$ cat config.mk
export PLATFORM = ihp-sg13g2
export DESIGN_NAME = spram_bus_ctrl_flat
export DESIGN_NICKNAME = d
export VERILOG_FILES = /design/src/rtl/spram_bus_ctrl_if.sv /design/src/rtl/spram_bus_ctrl.sv /design/src/flat_wrapper.sv
export SDC_FILE = /design/constraint.sdc
export NUM_CORES = 1
export LEC_CHECK = 0
export ABC_AREA = 1
export CAP_MARGIN = 20
export CORE_ASPECT_RATIO = 1.1
export CORE_MARGIN = 20
export CORE_UTILIZATION = 54
export CTS_CLUSTER_SIZE = 5
export DETAILED_ROUTE_END_ITERATION = 6
export DONT_BUFFER_PORTS = 1
export HOLD_SLACK_MARGIN = 0.03
export PLACE_DENSITY_LB_ADDON = 0.08
export SLEW_MARGIN = 20
export SYNTH_ARGS = -nofsm -noshare
export SYNTH_HDL_FRONTEND = slang
export SYNTH_SLANG_ARGS = --single-unit
$ cat constraint.sdc
create_clock -name clk -period 0.8 [get_ports clk]
set_input_delay 0.08 -clock clk [delete_from_list [all_inputs] [get_ports clk]]
set_output_delay 0.08 -clock clk [all_outputs]
set_load 0.05 [all_outputs]
$ cat src/rtl/spram_bus_ctrl_if.sv
// CPU-side request/acknowledge bus of the SPRAM bus controller.
// The master (CPU) raises bus_cyc with a stable command and holds it until
// it sees the one-cycle bus_ack pulse; read data is valid with that pulse.
interface spram_bus_ctrl_if #(
    parameter int ADDR_W = 14,
    parameter int DATA_W = 16
) ();
    logic              bus_cyc;
    logic              bus_write;
    logic [ADDR_W-1:0] bus_addr;
    logic [DATA_W-1:0] bus_wrdata;
    logic [DATA_W-1:0] bus_rddata;
    logic              bus_ack;

    modport master (
        output bus_cyc,
        output bus_write,
        output bus_addr,
        output bus_wrdata,
        input  bus_rddata,
        input  bus_ack
    );

    modport slave (
        input  bus_cyc,
        input  bus_write,
        input  bus_addr,
        input  bus_wrdata,
        output bus_rddata,
        output bus_ack
    );
endinterface

$ cat src/rtl/spram_bus_ctrl.sv
// Bridges a simple held-request CPU bus onto a single-port RAM with a fixed
// read latency. One access at a time: IDLE accepts, ISSUE drives the RAM,
// WAIT counts out the read latency, ACK pulses completion for one cycle.
// Every output is registered; dropping bus_cyc mid-access aborts it quietly.
module spram_bus_ctrl #(
    parameter int ADDR_W     = 14,
    parameter int DATA_W     = 16,
    parameter int RD_LATENCY = 1
) (
    input  logic              clk,
    input  logic              rst,
    spram_bus_ctrl_if.slave   bus,
    output logic [ADDR_W-1:0] spram_addr,
    output logic [DATA_W-1:0] spram_din,
    output logic              spram_wren,
    output logic              spram_cs,
    input  logic [DATA_W-1:0] spram_dout
);

    // Two bits cover the whole supported latency range (counter loads 0..3).
    localparam int CNT_W = 2;

    typedef enum logic [1:0] {
        IDLE  = 2'd0,
        ISSUE = 2'd1,
        WAIT  = 2'd2,
        ACK   = 2'd3
    } state_t;

    state_t            state,      state_nxt;
    logic              wr_flag,    wr_flag_nxt;
    logic [CNT_W-1:0]  cnt,        cnt_nxt;
    logic              ack,        ack_nxt;
    logic [DATA_W-1:0] rddata,     rddata_nxt;
    logic [ADDR_W-1:0] addr_nxt;
    logic [DATA_W-1:0] din_nxt;
    logic              wren_nxt;
    logic              cs_nxt;

    assign bus.bus_ack    = ack;
    assign bus.bus_rddata = rddata;

    // State and all registered outputs; reset clears everything at once.
    always_ff @(posedge clk or negedge rst) begin
        if (!rst) begin
            state      <= IDLE;
            wr_flag    <= 1'b0;
            cnt        <= '0;
            ack        <= 1'b0;
            rddata     <= '0;
            spram_addr <= '0;
            spram_din  <= '0;
            spram_wren <= 1'b0;
            spram_cs   <= 1'b0;
        end else begin
            state      <= state_nxt;
            wr_flag    <= wr_flag_nxt;
            cnt        <= cnt_nxt;
            ack        <= ack_nxt;
            rddata     <= rddata_nxt;
            spram_addr <= addr_nxt;
            spram_din  <= din_nxt;
            spram_wren <= wren_nxt;
            spram_cs   <= cs_nxt;
        end
    end

    // Next state and next register values; strobes default low, data holds.
    always_comb begin
        state_nxt   = state;
        wr_flag_nxt = wr_flag;
        cnt_nxt     = cnt;
        ack_nxt     = 1'b0;
        rddata_nxt  = rddata;
        addr_nxt    = spram_addr;
        din_nxt     = spram_din;
        wren_nxt    = 1'b0;
        cs_nxt      = 1'b0;

        case (state)
            IDLE: begin
                // The command is sampled only here; later bus changes are ignored.
                if (bus.bus_cyc) begin
                    addr_nxt    = bus.bus_addr;
                    din_nxt     = bus.bus_wrdata;
                    wr_flag_nxt = bus.bus_write;
                    wren_nxt    = bus.bus_write;
                    cs_nxt      = 1'b1;
                    state_nxt   = ISSUE;
                end
            end
            ISSUE: begin
                if (!bus.bus_cyc) begin
                    // Abort; a write strobed this cycle has already landed.
                    state_nxt = IDLE;
                end else if (wr_flag) begin
                    ack_nxt   = 1'b1;
                    state_nxt = ACK;
                end else begin
                    cnt_nxt   = CNT_W'(RD_LATENCY - 1);
                    cs_nxt    = 1'b1;
                    state_nxt = WAIT;
                end
            end
            WAIT: begin
                // Abort wins over capture, so an aborted read never touches rddata.
                if (!bus.bus_cyc) begin
                    state_nxt = IDLE;
                end else if (cnt == '0) begin
                    rddata_nxt = spram_dout;
                    ack_nxt    = 1'b1;
                    state_nxt  = ACK;
                end else begin
                    cnt_nxt = cnt - CNT_W'(1);
                    cs_nxt  = 1'b1;
                end
            end
            ACK: begin
                state_nxt = IDLE;
            end
            default: begin
                state_nxt = IDLE;
            end
        endcase
    end

endmodule

$ cat src/flat_wrapper.sv
// flat-port wrapper written by rule: the top's interface ports become plain ports
module spram_bus_ctrl_flat 
#(
    parameter int ADDR_W     = 14,
    parameter int DATA_W     = 16,
    parameter int RD_LATENCY = 1
)
  (clk, rst, spram_addr, spram_din, spram_wren, spram_cs, spram_dout, bus_bus_cyc, bus_bus_write, bus_bus_addr, bus_bus_wrdata, bus_bus_rddata, bus_bus_ack);
  spram_bus_ctrl_if #(.ADDR_W(ADDR_W), .DATA_W(DATA_W)) bus_i ();
  input  logic clk;
  input  logic rst;
  output logic [ADDR_W-1:0] spram_addr;
  output logic [DATA_W-1:0] spram_din;
  output logic spram_wren;
  output logic spram_cs;
  input  logic [DATA_W-1:0] spram_dout;
  input wire logic [$bits(bus_i.bus_cyc)-1:0] bus_bus_cyc;
  input wire logic [$bits(bus_i.bus_write)-1:0] bus_bus_write;
  input wire logic [$bits(bus_i.bus_addr)-1:0] bus_bus_addr;
  input wire logic [$bits(bus_i.bus_wrdata)-1:0] bus_bus_wrdata;
  output wire logic [$bits(bus_i.bus_rddata)-1:0] bus_bus_rddata;
  output wire logic [$bits(bus_i.bus_ack)-1:0] bus_bus_ack;
  assign bus_i.bus_cyc = bus_bus_cyc;
  assign bus_i.bus_write = bus_bus_write;
  assign bus_i.bus_addr = bus_bus_addr;
  assign bus_i.bus_wrdata = bus_bus_wrdata;
  assign bus_bus_rddata = bus_i.bus_rddata;
  assign bus_bus_ack = bus_i.bus_ack;
  spram_bus_ctrl #(.ADDR_W(ADDR_W), .DATA_W(DATA_W), .RD_LATENCY(RD_LATENCY)) u_core (.clk(clk), .rst(rst), .bus(bus_i), .spram_addr(spram_addr), .spram_din(spram_din), .spram_wren(spram_wren), .spram_cs(spram_cs), .spram_dout(spram_dout));
endmodule
# Word-level counts from Yosys, hierarchy flattened
# Index checks and enable logic that the tools add are counted.
# word_totals
regBits	54
input_bits	50
output_inout_bits	49
word_cells	50
# classes
addsub	1
eq_ne	9
mux	24
n_reduce_logical	7
# ops
cell	n
$mux 2	8
$mux 1	12
$ne 2x2->1 const B	5
$pmux 2 s4	1
$reduce_and 5->1	1
$eq 2x2->1 const B	2
$logic_not 2->1	2
$pmux 2 s2	1
$reduce_and 2->1	2
$ne 3x2->1 const B	1
$pmux 1 s3	1
$reduce_and 3->1	1
$eq 2x1->1 const B	1
$pmux 1 s2	1
$reduce_bool 2->1	1
$sub 2x1->2 const B	1

# Depth between registers and ports, before layout
# Gate-level depths: netlist (run 1).
# logic_depth
word_depth	4
ltp_mapped	7
mapped_depth_nobuf	7

# Least setup slack after synthesis (run 1)
# No wires, ideal clock.
# synth_timing
path_kind	register to register
start	register u_core.state[0]
end	register u_core.spram_addr[0]
setup_ns	0.123
arrival_ns	0.679
path_slack_ns	-0.003
stages_incl_launch_ff	6
path_buffers	2
synth_period_minus_slack_ns	0.803
cell_sequence	dfrbpq_1 > inv_2 > nand3_1 > buf_2 > buf_4 > mux2_1
# synth_between
elab_chain_cells	2
# synth_lines
element	line	text
start: declaration	spram_bus_ctrl.sv:30	state_t state, state_nxt;
start signal: assignment	spram_bus_ctrl.sv:56	state <= state_nxt;
$logic_not 2->1	spram_bus_ctrl.sv:80	case (state)
$reduce_and 2->1 (no line)	-	
end signal: assignment	spram_bus_ctrl.sv:61	spram_addr <= addr_nxt;
end: declaration	spram_bus_ctrl.sv:13	output logic [ADDR_W-1:0] spram_addr,
# Every way passes these cells.
# A chain may end at the register's enable or synchronous reset.

# Final worst setup path (run 1)
# layout_timing
start	register u_core.state[0]
end	register u_core.spram_din[6]
# layout_between
elab_chain_cells	2
# layout_lines
element	line	text
$logic_not 2->1	spram_bus_ctrl.sv:80	
$reduce_and 2->1 (no line)	-	
end signal: assignment	spram_bus_ctrl.sv:62	spram_din <= din_nxt;
end: declaration	spram_bus_ctrl.sv:14	output logic [DATA_W-1:0] spram_din,
# Every way passes these cells.

==> results of run 1 <==
-- cell families after synthesis --
kind of cell           synth area share
flip-flops                        0.674
AND/OR/NAND/NOR                  0.0846
multiplexers                      0.139
buffers and inverters            0.0545
AO/OA/AOI/OAI                    0.0448
XOR/XNOR                        0.00370
-- through the flow --
step	total power [uW]	cell area, sq um	setup TNS [ns]	util	instances
6_report	9520	5740	-0.996	0.850	297
5_1_grt	9890	5740	-3.56	0.850	297
4_1_cts	9370	5550	-0.928	0.822	296
3_5_place_dp	8070	4340	-1.40	0.643	231
3_3_place_gp	7990	4340	-0.0328	0.643	231
2_1_floorplan	7320	3930	-0.0552	-	174
-- power groups by stage --
stage | Combinational (uW) | Sequential, uW | Clock, uW
3_3_place_gp | 2760 | 5230 | 0
2_1_floorplan | 710 | 6610 | 0
6_report | 3300 | 5250 | 977
4_1_cts | 3150 | 5230 | 983
3_5_place_dp | 2810 | 5260 | 0
5_1_grt | 3480 | 5310 | 1100
-- worst max path at each step --
stage                                           end  slack, ns  cells after the start
6_report            u_core.spram_din[6]$_DFFE_PN0P_      -0.04                      5
5_1_grt            u_core.spram_din[14]$_DFFE_PN0P_      -0.09                      5
4_1_cts                   u_core.cnt[1]$_DFFE_PN0P_      -0.04                      7
3_5_place_dp              u_core.cnt[1]$_DFFE_PN0P_      -0.08                      6
3_3_place_gp   u_core.bus.bus_rddata[7]$_DFFE_PN0P_     -0.007                      6
2_1_floorplan      u_core.spram_addr[0]$_DFFE_PN0P_     -0.003                      5
-- registers in the layout, summed over array words and instances (netlist names) --
| name | count |
|---|---|
| u_core.state | 2 |
| u_core.spram_cs | 1 |
| u_core.bus.bus_rddata | 16 |
| u_core.bus.bus_ack | 1 |
| u_core.cnt | 2 |
| u_core.spram_din | 16 |
| u_core.wr_flag | 1 |
| u_core.spram_addr | 14 |
| u_core.spram_wren | 1 |
-- metal layers --
metal	wire, um	global-route usage	share of wire
Metal2	5460	0.231	0.60
Metal3	3400	0.104	0.38
Metal4	171	0.00123	0.019
Metal5	0	0	0
-- placed cells by master (no fill, tap or decap) --
| master | instances |
|---|---|
| a21oi_1 | 2 |
| mux2_1 | 30 |
| a21o_1 | 1 |
| nand2_2 | 11 |
| buf_2 | 2 |
| nor2_1 | 2 |
| xor2_1 | 1 |
| buf_8 | 6 |
| dfrbpq_2 | 3 |
| inv_1 | 19 |
| nor2b_2 | 2 |
| nor2_2 | 2 |
| buf_4 | 9 |
| o21ai_1 | 16 |
| buf_1 | 55 |
| nand2_1 | 18 |
| buf_16 | 8 |
| inv_2 | 2 |
| dlygate4sd3_1 | 48 |
| nand3_1 | 5 |
| nor2b_1 | 2 |
| dfrbpq_1 | 51 |
| inv_4 | 2 |
-- layout make-up --
cell class | count | share of cell area
Sequential cell | 54 | 0.462
Inverter | 21 | 0.0225
Timing Repair Buffer | 119 | 0.297
Clock buffer | 9 | 0.0228
Multi-Input combinational cell | 92 | 0.194
Clock inverter | 2 | 0.00190
-- what timing repair did --
action                                 CTS  global route
setup endpoints to repair               45            53
gates resized for setup                 28            22
endpoints found under the hold margin  103            54
setup buffers                            6             3
pin swaps                                4             9
==> results.toml, run 1 <==
[route]
ant_nets = 0
vias = 1673
drc_errors = 0
drt-vias-per-instance = 5.63
drt_first_iter_violations = 103
firstDrtPassIters = 4
wl_um = 9030
routedWlPerCell_um = 30.4

[placed_design]
dpl_worst_slack_ns = -0.0784
routabilityCongestion = 0.567
port_buffers = 0
dp_hpwl_um = 6040

[floorplanning]
nWellTaps = 0
fp.coreArea_sq_um = 6750
die_area_sq_um = 15700
start_util = 0.582
io_pins = 99
die_w_um = 121
num_rows = 22
die_h_um = 129

[timing]
drv_fanout = 0
slew_headroom = 0.903
fin_crit_sh = 1.06
grt_setup_unrepaired = "yes"
fin_crit_ns = 0.844
setup_viol = 45
tightestPinTransition_ns = 0.243
fin_skew_ns = 0.00529
fin_ws_ns = -0.0441
drv_slew = 0
fmax_ghz = 1.18
finalHoldViolCount = 54
hold_ws_ns = -0.0555

[finish]
multi_input_area_sq_um = 1110
diodes = 0
drive_gt1_frac = 0.158
area_growth_pct = 46.1
regArea_sq_um = 2650
fillCellCount = 199
fin_nets = 347

[power]
power.density_nw_per_um2 = 1660
p_comb_frac = 0.347
sw_frac_of_total = 0.321
clockPowerShare = 0.103
leakagePower_uw = 0.126
intPower_uw = 6470
p_sw_uw = 3050
worst_ir_drop_vdd_v = 0.0118
p_seq_frac = 0.551

[clock_network]
cts_sinks = 54
insertion_delay_ns = 0.24
cts_tree = "done"
clockRootBuffer = "buf_4"
clkTransAtPathRegs_ns = 0.05
cts_max_level = 3
cts_buffers = 9
hold_buffers = 48
clk_path_buf_depth = 2

[global_routing]
grt_usage = 0.0801
grt_pass1_vias = 1759
grt_pass1_wl_um = 13100
grt_max_degree = 55
antenna_found_initial = 0
overflow = 0

[setup_path]
crit_path_top_delay_cell = "dfrbpq_2"
cp_num_buf_inv = 3
path_class = "flop to flop"
crit_start = "u_core.state[0]$_DFFE_PN0P_"
r2r-start = "u_core.state[0]$_DFFE_PN0P_"
worst_ep_required_time_ns = 0.91
timing.rr.end = "u_core.spram_din[6]$_DFFE_PN0P_"
path_cells = "inv_4, nand3_1, buf_8, buf_16, mux2_1"
endpoint_kind = "flop"
cp.arrival_ns = 0.96
r2r_cells = 5
cp_top_family = "buffers and inverters"
cpPeakStageDelay_ns = 0.20
start_kind = "flop"
crit_fanout = 7
reg2reg_slack_ns = -0.04

[synthesis]
ys_ff_latch = 54
ys_top_cells_by_area = "dfrbpq_1, mux2_1, nand2_1"
yosysTopAreaCell = "dfrbpq_1"
ys.flop_type = "dfrbpq_1"
synth_fp_nets = 224
ys_top_cells_by_count = "dfrbpq_1, mux2_1, nand2_1, inv_1, o21ai_1"
synth_top_area_frac = 0.674
avgSynthCellArea_sq_um = 22.6
postSynthCellCount = 174
yosys_warnings = 1
synth_cell_types = 16
yosysSeqAreaShare = 0.674
yosysMostFrequentCell = "dfrbpq_1"
synth_area_sq_um = 3930

[status]
outcome = "complete, but fails checks"
violations = "hold timing, setup timing"

[hold_path]
hold_class = "primary input to async pin"

[run]
cap_viol_max_count = 0
Power figures use the tool's default switching activity.
==> run 2, diff against run 1 <==
--- a/config.mk
+++ b/config.mk
@@ -6,13 +6,13 @@
 export NUM_CORES = 1
 export LEC_CHECK = 0
 export ABC_AREA = 1
+export BUFFER_PORTS_ARGS = -buffer_cell sg13g2_buf_2
 export CAP_MARGIN = 20
 export CORE_ASPECT_RATIO = 1.1
-export CORE_MARGIN = 20
-export CORE_UTILIZATION = 54
+export CORE_MARGIN = 24
+export CORE_UTILIZATION = 44
 export CTS_CLUSTER_SIZE = 5
 export DETAILED_ROUTE_END_ITERATION = 6
-export DONT_BUFFER_PORTS = 1
 export HOLD_SLACK_MARGIN = 0.03
 export PLACE_DENSITY_LB_ADDON = 0.08
 export SLEW_MARGIN = 20
==> run 2 against run 1 <==
The flow finishes with violations (setup timing). Sequential share of layout area shrank 4.1 points. Wire length grew 2.3%. Count of clock-buffer cells in the layout is the same. Worst hold slack gained 0.10 ns. Utilization shrank 11 points. First-iteration DRC count shrank 31%. Design area grew 9.6%. Sequential power shrank 1%. Clock skew shrank 0.0024 ns. Critical path type unchanged. Critical endpoint is now u_core.spram_din[15]$_DFFE_PN0P_. Highest routed layer unchanged.
==> results.toml, run 2 (synthesis gave the netlist of run 1 again) <==
[status]
outcome = "complete, but fails checks"
violations = "setup timing"

[route]
firstDrtPassIters = 4
vias = 1790
ant_nets = 0
routedWlPerCell_um = 25.4
wl_um = 9230
drc_errors = 0
drt-vias-per-instance = 4.93
drt_first_iter_violations = 71

[clock_network]
clockRootBuffer = "buf_4"
cts_buffers = 9
cts_tree = "done"
cts_max_level = 3
cts_sinks = 54
insertion_delay_ns = 0.23
clk_path_buf_depth = 2
clkTransAtPathRegs_ns = 0.05

[timing]
drv_slew = 0
fin_crit_sh = 1.06
drv_fanout = 0
tightestPinTransition_ns = 0.183
setup_viol = 49
slew_headroom = 0.927
fmax_ghz = 1.18
fin_crit_ns = 0.845
fin_ws_ns = -0.0453
fin_skew_ns = 0.00288
grt_setup_unrepaired = "yes"
finalHoldViolCount = 0

[global_routing]
grt_max_degree = 9
grt_usage = 0.0620
overflow = 0
grt_pass1_wl_um = 13400
grt_pass1_vias = 1854
antenna_found_initial = 0

[setup_path]
crit_start = "u_core.state[0]$_DFFE_PN0P_"
reg2reg_slack_ns = -0.05
cp_num_buf_inv = 3
start_kind = "flop"
cp_top_family = "buffers and inverters"
path_class = "flop to flop"
r2r-start = "u_core.state[0]$_DFFE_PN0P_"
crit_fanout = 8
timing.rr.end = "u_core.spram_din[15]$_DFFE_PN0P_"
worst_ep_required_time_ns = 0.91
cp.arrival_ns = 0.96
r2r_cells = 5
crit_path_top_delay_cell = "dfrbpq_1"
cpPeakStageDelay_ns = 0.19
critPathCapture = "u_core.spram_din[15]$_DFFE_PN0P_"
cp.depth = 5
endpoint_kind = "flop"
path_cells = "inv_2, nand3_1, buf_8, buf_16, mux2_1"

[finish]
fin_util = 0.741
drive_gt1_frac = 0.394
fin_area_sq_um = 6290
fin_nets = 413
fillCellCount = 357
most-common-layout-cells = "buf_2, dfrbpq_1, dlygate4sd3_1, mux2_1, nand2_1"
final_common_cell = "buf_2"
area_growth_pct = 60.2
diodes = 0
fin_cells = 363

[placed_design]
port_buffers = 98
dp_hpwl_um = 6720
dp.cells = 297
dpl_cell_area_sq_um = 5030
routabilityCongestion = 0.564

[run]
cap_viol_max_count = 0

[hold_path]
hold_class = "primary input to flop"
hold-path-cell-count = 3

[power]
p_comb_frac = 0.369
intPower_uw = 6690
p_seq_frac = 0.531
sw_frac_of_total = 0.315
worst_ir_drop_vdd_v = 0.00787
leakagePower_uw = 0.200
p_sw_uw = 3080
clockPowerShare = 0.100
power.density_nw_per_um2 = 1550

[floorplanning]
die_h_um = 147
fp.coreArea_sq_um = 8480
io_pins = 99
start_util = 0.463
num_rows = 25
die_w_um = 138
nWellTaps = 0
die_area_sq_um = 20300
run 2: cell count changes in the layout (fill, tap and decap cells not counted), sizes merged:
| cell | delta |
|---|---|
| dlygate4sd3 | -1 |
| buf | +67 |
run 2: what timing repair did:
item                       CTS  global route
pin swaps                    6             8
resized for setup           24            10
hold buffers                33            14
hold endpoints to repair    33            14
setup buffers                7             2
setup endpoints to repair   45            53
run 2: layout make-up:
cell class | instances | area [sq um] | area share
Clock inverter | 2 | 10.9 | 0.00173
Inverter | 21 | 125 | 0.0199
Sequential cell | 54 | 2650 | 0.421
Clock buffer | 9 | 131 | 0.0208
Multi-Input combinational cell | 92 | 1100 | 0.174
Timing Repair Buffer | 185 | 2280 | 0.362
run 2: worst reg2reg max path: cells and delay by family (launching register included):
| kind | cells | stage delay, ns |
|---|---|---|
| buffers and inverters | 3 | 0.27 |
| flip-flops | 1 | 0.19 |
| multiplexers | 1 | 0.13 |
| AND/OR/NAND/NOR | 1 | 0.13 |
run 2: per-layer routing:
metal | wire length, um | part of all wire | global-route usage | vias up
Metal4 | 80 | 0.0087 | 0 | 0
Metal3 | 3740 | 0.40 | 0.0893 | 14
Metal1 | - | - | - | 988
Metal2 | 5410 | 0.59 | 0.169 | 788
Metal5 | 0 | 0 | 0 | -
run 2: stage by stage:
| step | hold slack (ns) | setup TNS (ns) | total power (uW) | worst slack (ns) |
|---|---|---|---|---|
| after floorplan | 0.166 | -0.0552 | 7320 | -0.00276 |
| after global routing | 0.0357 | -3.39 | 10200 | -0.0980 |
| after detailed placement | 0.251 | -1.43 | 8440 | -0.0599 |
| after global placement | 0.249 | -0.150 | 8400 | -0.0153 |
| final | 0.0444 | -1.26 | 9770 | -0.0453 |
| after CTS | 0.0309 | -0.377 | 9710 | -0.0329 |
run 2: how the worst min path moves through the flow:
stage,start,to,slack [ns]
after floorplan,bus_bus_cyc,u_core.state[0]$_DFFE_PN0P_,0.17
after global placement,bus_bus_write,u_core.spram_wren$_DFF_PN0_,0.25
after detailed placement,bus_bus_write,u_core.spram_wren$_DFF_PN0_,0.25
after CTS,bus_bus_wrdata[12],u_core.spram_din[12]$_DFFE_PN0P_,0.03
after global routing,bus_bus_cyc,u_core.state[0]$_DFFE_PN0P_,0.04
final,bus_bus_cyc,u_core.state[0]$_DFFE_PN0P_,0.04
run 2: power groups by stage:
stage | Clock, uW | Sequential [uW] | Combinational [uW]
final | 974 | 5190 | 3600
after global routing | 1100 | 5260 | 3800
after CTS | 1010 | 5190 | 3510
after detailed placement | 0 | 5220 | 3220
after global placement | 0 | 5220 | 3190
after floorplan | 0 | 6610 | 710
==> run 3, diff against run 2 <==
--- a/config.mk
+++ b/config.mk
@@ -10,7 +10,7 @@
 export CAP_MARGIN = 20
 export CORE_ASPECT_RATIO = 1.1
 export CORE_MARGIN = 24
-export CORE_UTILIZATION = 44
+export CORE_UTILIZATION = 48
 export CTS_CLUSTER_SIZE = 5
 export DETAILED_ROUTE_END_ITERATION = 6
 export HOLD_SLACK_MARGIN = 0.03
==> constraint.sdc (replaced) <==
create_clock -name clk -period 0.9 [get_ports clk]
set_input_delay 0.09 -clock clk [delete_from_list [all_inputs] [get_ports clk]]
set_output_delay 0.09 -clock clk [all_outputs]
set_load 0.05 [all_outputs]
==> run 3 against run 2 <==
Flip-flop and latch count stayed put. Critical endpoint is now u_core.bus.bus_rddata[13]$_DFFE_PN0P_. Utilization shrank 3.5 points. First-iteration DRC count is 13% lower. The run now ends clean. Design area decreased by 12%. Highest routed layer unchanged. Fmax is essentially flat. Clock skew is 0.0012 ns higher. Worst hold slack better by 0.0012 ns.
==> results.toml, run 3 (synthesis gave the netlist of run 1 again) <==
[status]
outcome = "finished clean"

[floorplanning]
io_pins = 99
fp.coreArea_sq_um = 7790
num_rows = 24
die_h_um = 143
die_w_um = 134
die_area_sq_um = 19200
start_util = 0.504
nWellTaps = 0

[timing]
drv_slew = 0
fin_crit_ns = 0.845
fin_crit_sh = 0.939
drv_fanout = 0
finalHoldViolCount = 0
grt_setup_unrepaired = "no"
slew_headroom = 0.911
tightestPinTransition_ns = 0.222
fmax_ghz = 1.18
setup_viol = 0
fin_skew_ns = 0.00410

[power]
p_sw_uw = 2630
p_comb_frac = 0.347
clockPowerShare = 0.101
leakagePower_uw = 0.188
intPower_uw = 5730
power.density_nw_per_um2 = 1520
total_power_uw = 8360
worst_ir_drop_vdd_v = 0.0158
p_seq_frac = 0.552
sw_frac_of_total = 0.315

[placed_design]
dp.cells = 290
port_buffers = 98
routabilityCongestion = 0.560
dp_hpwl_um = 6620

[hold_path]
min-delay-start = "spram_dout[4]"
hold_class = "primary input to flop"
hold-path-cell-count = 3

[finish]
final_common_cell = "buf_2"
diodes = 0
fin_cells = 322
most-common-layout-cells = "buf_2, dfrbpq_1, mux2_1, nand2_1, inv_1"
fin_nets = 372
fillCellCount = 349
drive_gt1_frac = 0.429
area_growth_pct = 40.2

[setup_path]
cpPeakStageDelay_ns = 0.20
path_cells = "inv_2, nand2_2, nor2_2, nand2_2, buf_8, buf_8, o21ai_1"
r2r_cells = 7
crit_fanout = 8
endpoint_kind = "flop"
crit_start = "u_core.cnt[1]$_DFFE_PN0P_"
crit_path_top_delay_cell = "dfrbpq_2"
worst_ep_required_time_ns = 0.99
start_kind = "flop"
path_class = "flop to flop"
r2r-start = "u_core.cnt[1]$_DFFE_PN0P_"
cp.arrival_ns = 0.93

[global_routing]
grt_max_degree = 9
antenna_found_initial = 0
overflow = 0
grt_pass1_wl_um = 12100
grt_usage = 0.0589
grt_pass1_vias = 1725

[clock_network]
cts_sinks = 54
cts_buffers = 9
cts_tree = "done"
cts_max_level = 3
insertion_delay_ns = 0.22
clockRootBuffer = "buf_4"
clk_path_buf_depth = 2
clkTransAtPathRegs_ns = 0.05

[route]
routedWlPerCell_um = 26.1
drt_first_iter_violations = 62
vias = 1592
drc_errors = 0
ant_nets = 0
firstDrtPassIters = 4
wl_um = 8410
drt-vias-per-instance = 4.94

[run]
cap_viol_max_count = 0
-- run 3: cell count changes in the layout (fill, tap and decap cells not counted), moves of 2 or more --
cell	delta
buf_8	-5
dlygate4sd3_1	-30
buf_1	-6
nand2_1	+2
buf_4	+4
dfrbpq_1	-3
dfrbpq_2	+3
nand2_2	-2
buf_16	-4
-- run 3: repair_timing --
action / in CTS / in global routing
endpoints found under the hold margin: 12 / 5
setup buffers: 0 / 4
hold buffers: 12 / 5
pin swaps: 0 / 4
endpoints found under the setup margin: 4 / 46
gates resized for setup: 1 / 22
-- run 3: worst paths after layout --
path | end | slack, ns
min | u_core.bus.bus_rddata[4]$_DFFE_PN0P_ | 0.05
max in group asynchronous | u_core.cnt[0]$_DFFE_PN0P_ | 0.49
max reg2reg | u_core.bus.bus_rddata[13]$_DFFE_PN0P_ | 0.06
min in group asynchronous | u_core.spram_addr[6]$_DFFE_PN0P_ | 0.11
min reg2reg | u_core.bus.bus_rddata[11]$_DFFE_PN0P_ | 0.29
max | u_core.bus.bus_rddata[13]$_DFFE_PN0P_ | 0.06
-- run 3: metrics by stage --
| stage | TNS (ns) | instance area (sq um) | hold slack (ns) | setup WS, ns | utilization |
|---|---|---|---|---|---|
| 6_report | 0 | 5500 | 0.0457 | 0.0550 | 0.706 |
| 5_1_grt | 0 | 5500 | 0.0322 | 0.0120 | 0.706 |
| 4_1_cts | 0 | 5290 | 0.0311 | 0.00351 | 0.678 |
| 3_5_place_dp | -0.0888 | 4950 | 0.266 | -0.0298 | 0.635 |
| 3_3_place_gp | 0 | 4950 | 0.265 | 0.0387 | 0.635 |
| 2_1_floorplan | 0 | 3930 | 0.176 | 0.0972 | - |
-- run 3: metal layers --
layer,vias up,global-route usage,routed length (um)
Metal2,681,0.157,5120
Metal3,10,0.0871,3250
Metal5,-,0,0
Metal4,0,0,43
Metal1,901,-,-
-- run 3: critical path, delay by kind of cell (launching register included) --
| family | cells | cell delay (ns) |
|---|---|---|
| flip-flops | 1 | 0.20 |
| buffers and inverters | 3 | 0.20 |
| AND/OR/NAND/NOR | 3 | 0.20 |
| AO/OA/AOI/OAI | 1 | 0.09 |
-- run 3: cell type report --
class,count,area (sq um),share of cell area
sequential,54,2650,0.482
clock inverter,2,10.9,0.00198
multi-input combinational,92,1090,0.197
inverter,21,122,0.0221
timing repair buffer,144,1500,0.273
clock buffer,9,131,0.0237
-- run 3: power groups by stage --
stage | Sequential (uW) | Combinational, uW | Clock (uW)
after floorplan | 5870 | 631 | 0
after global placement | 4640 | 2770 | 0
after detailed placement | 4630 | 2810 | 0
after CTS | 4610 | 2830 | 872
after global routing | 4690 | 3060 | 959
final | 4620 | 2900 | 843
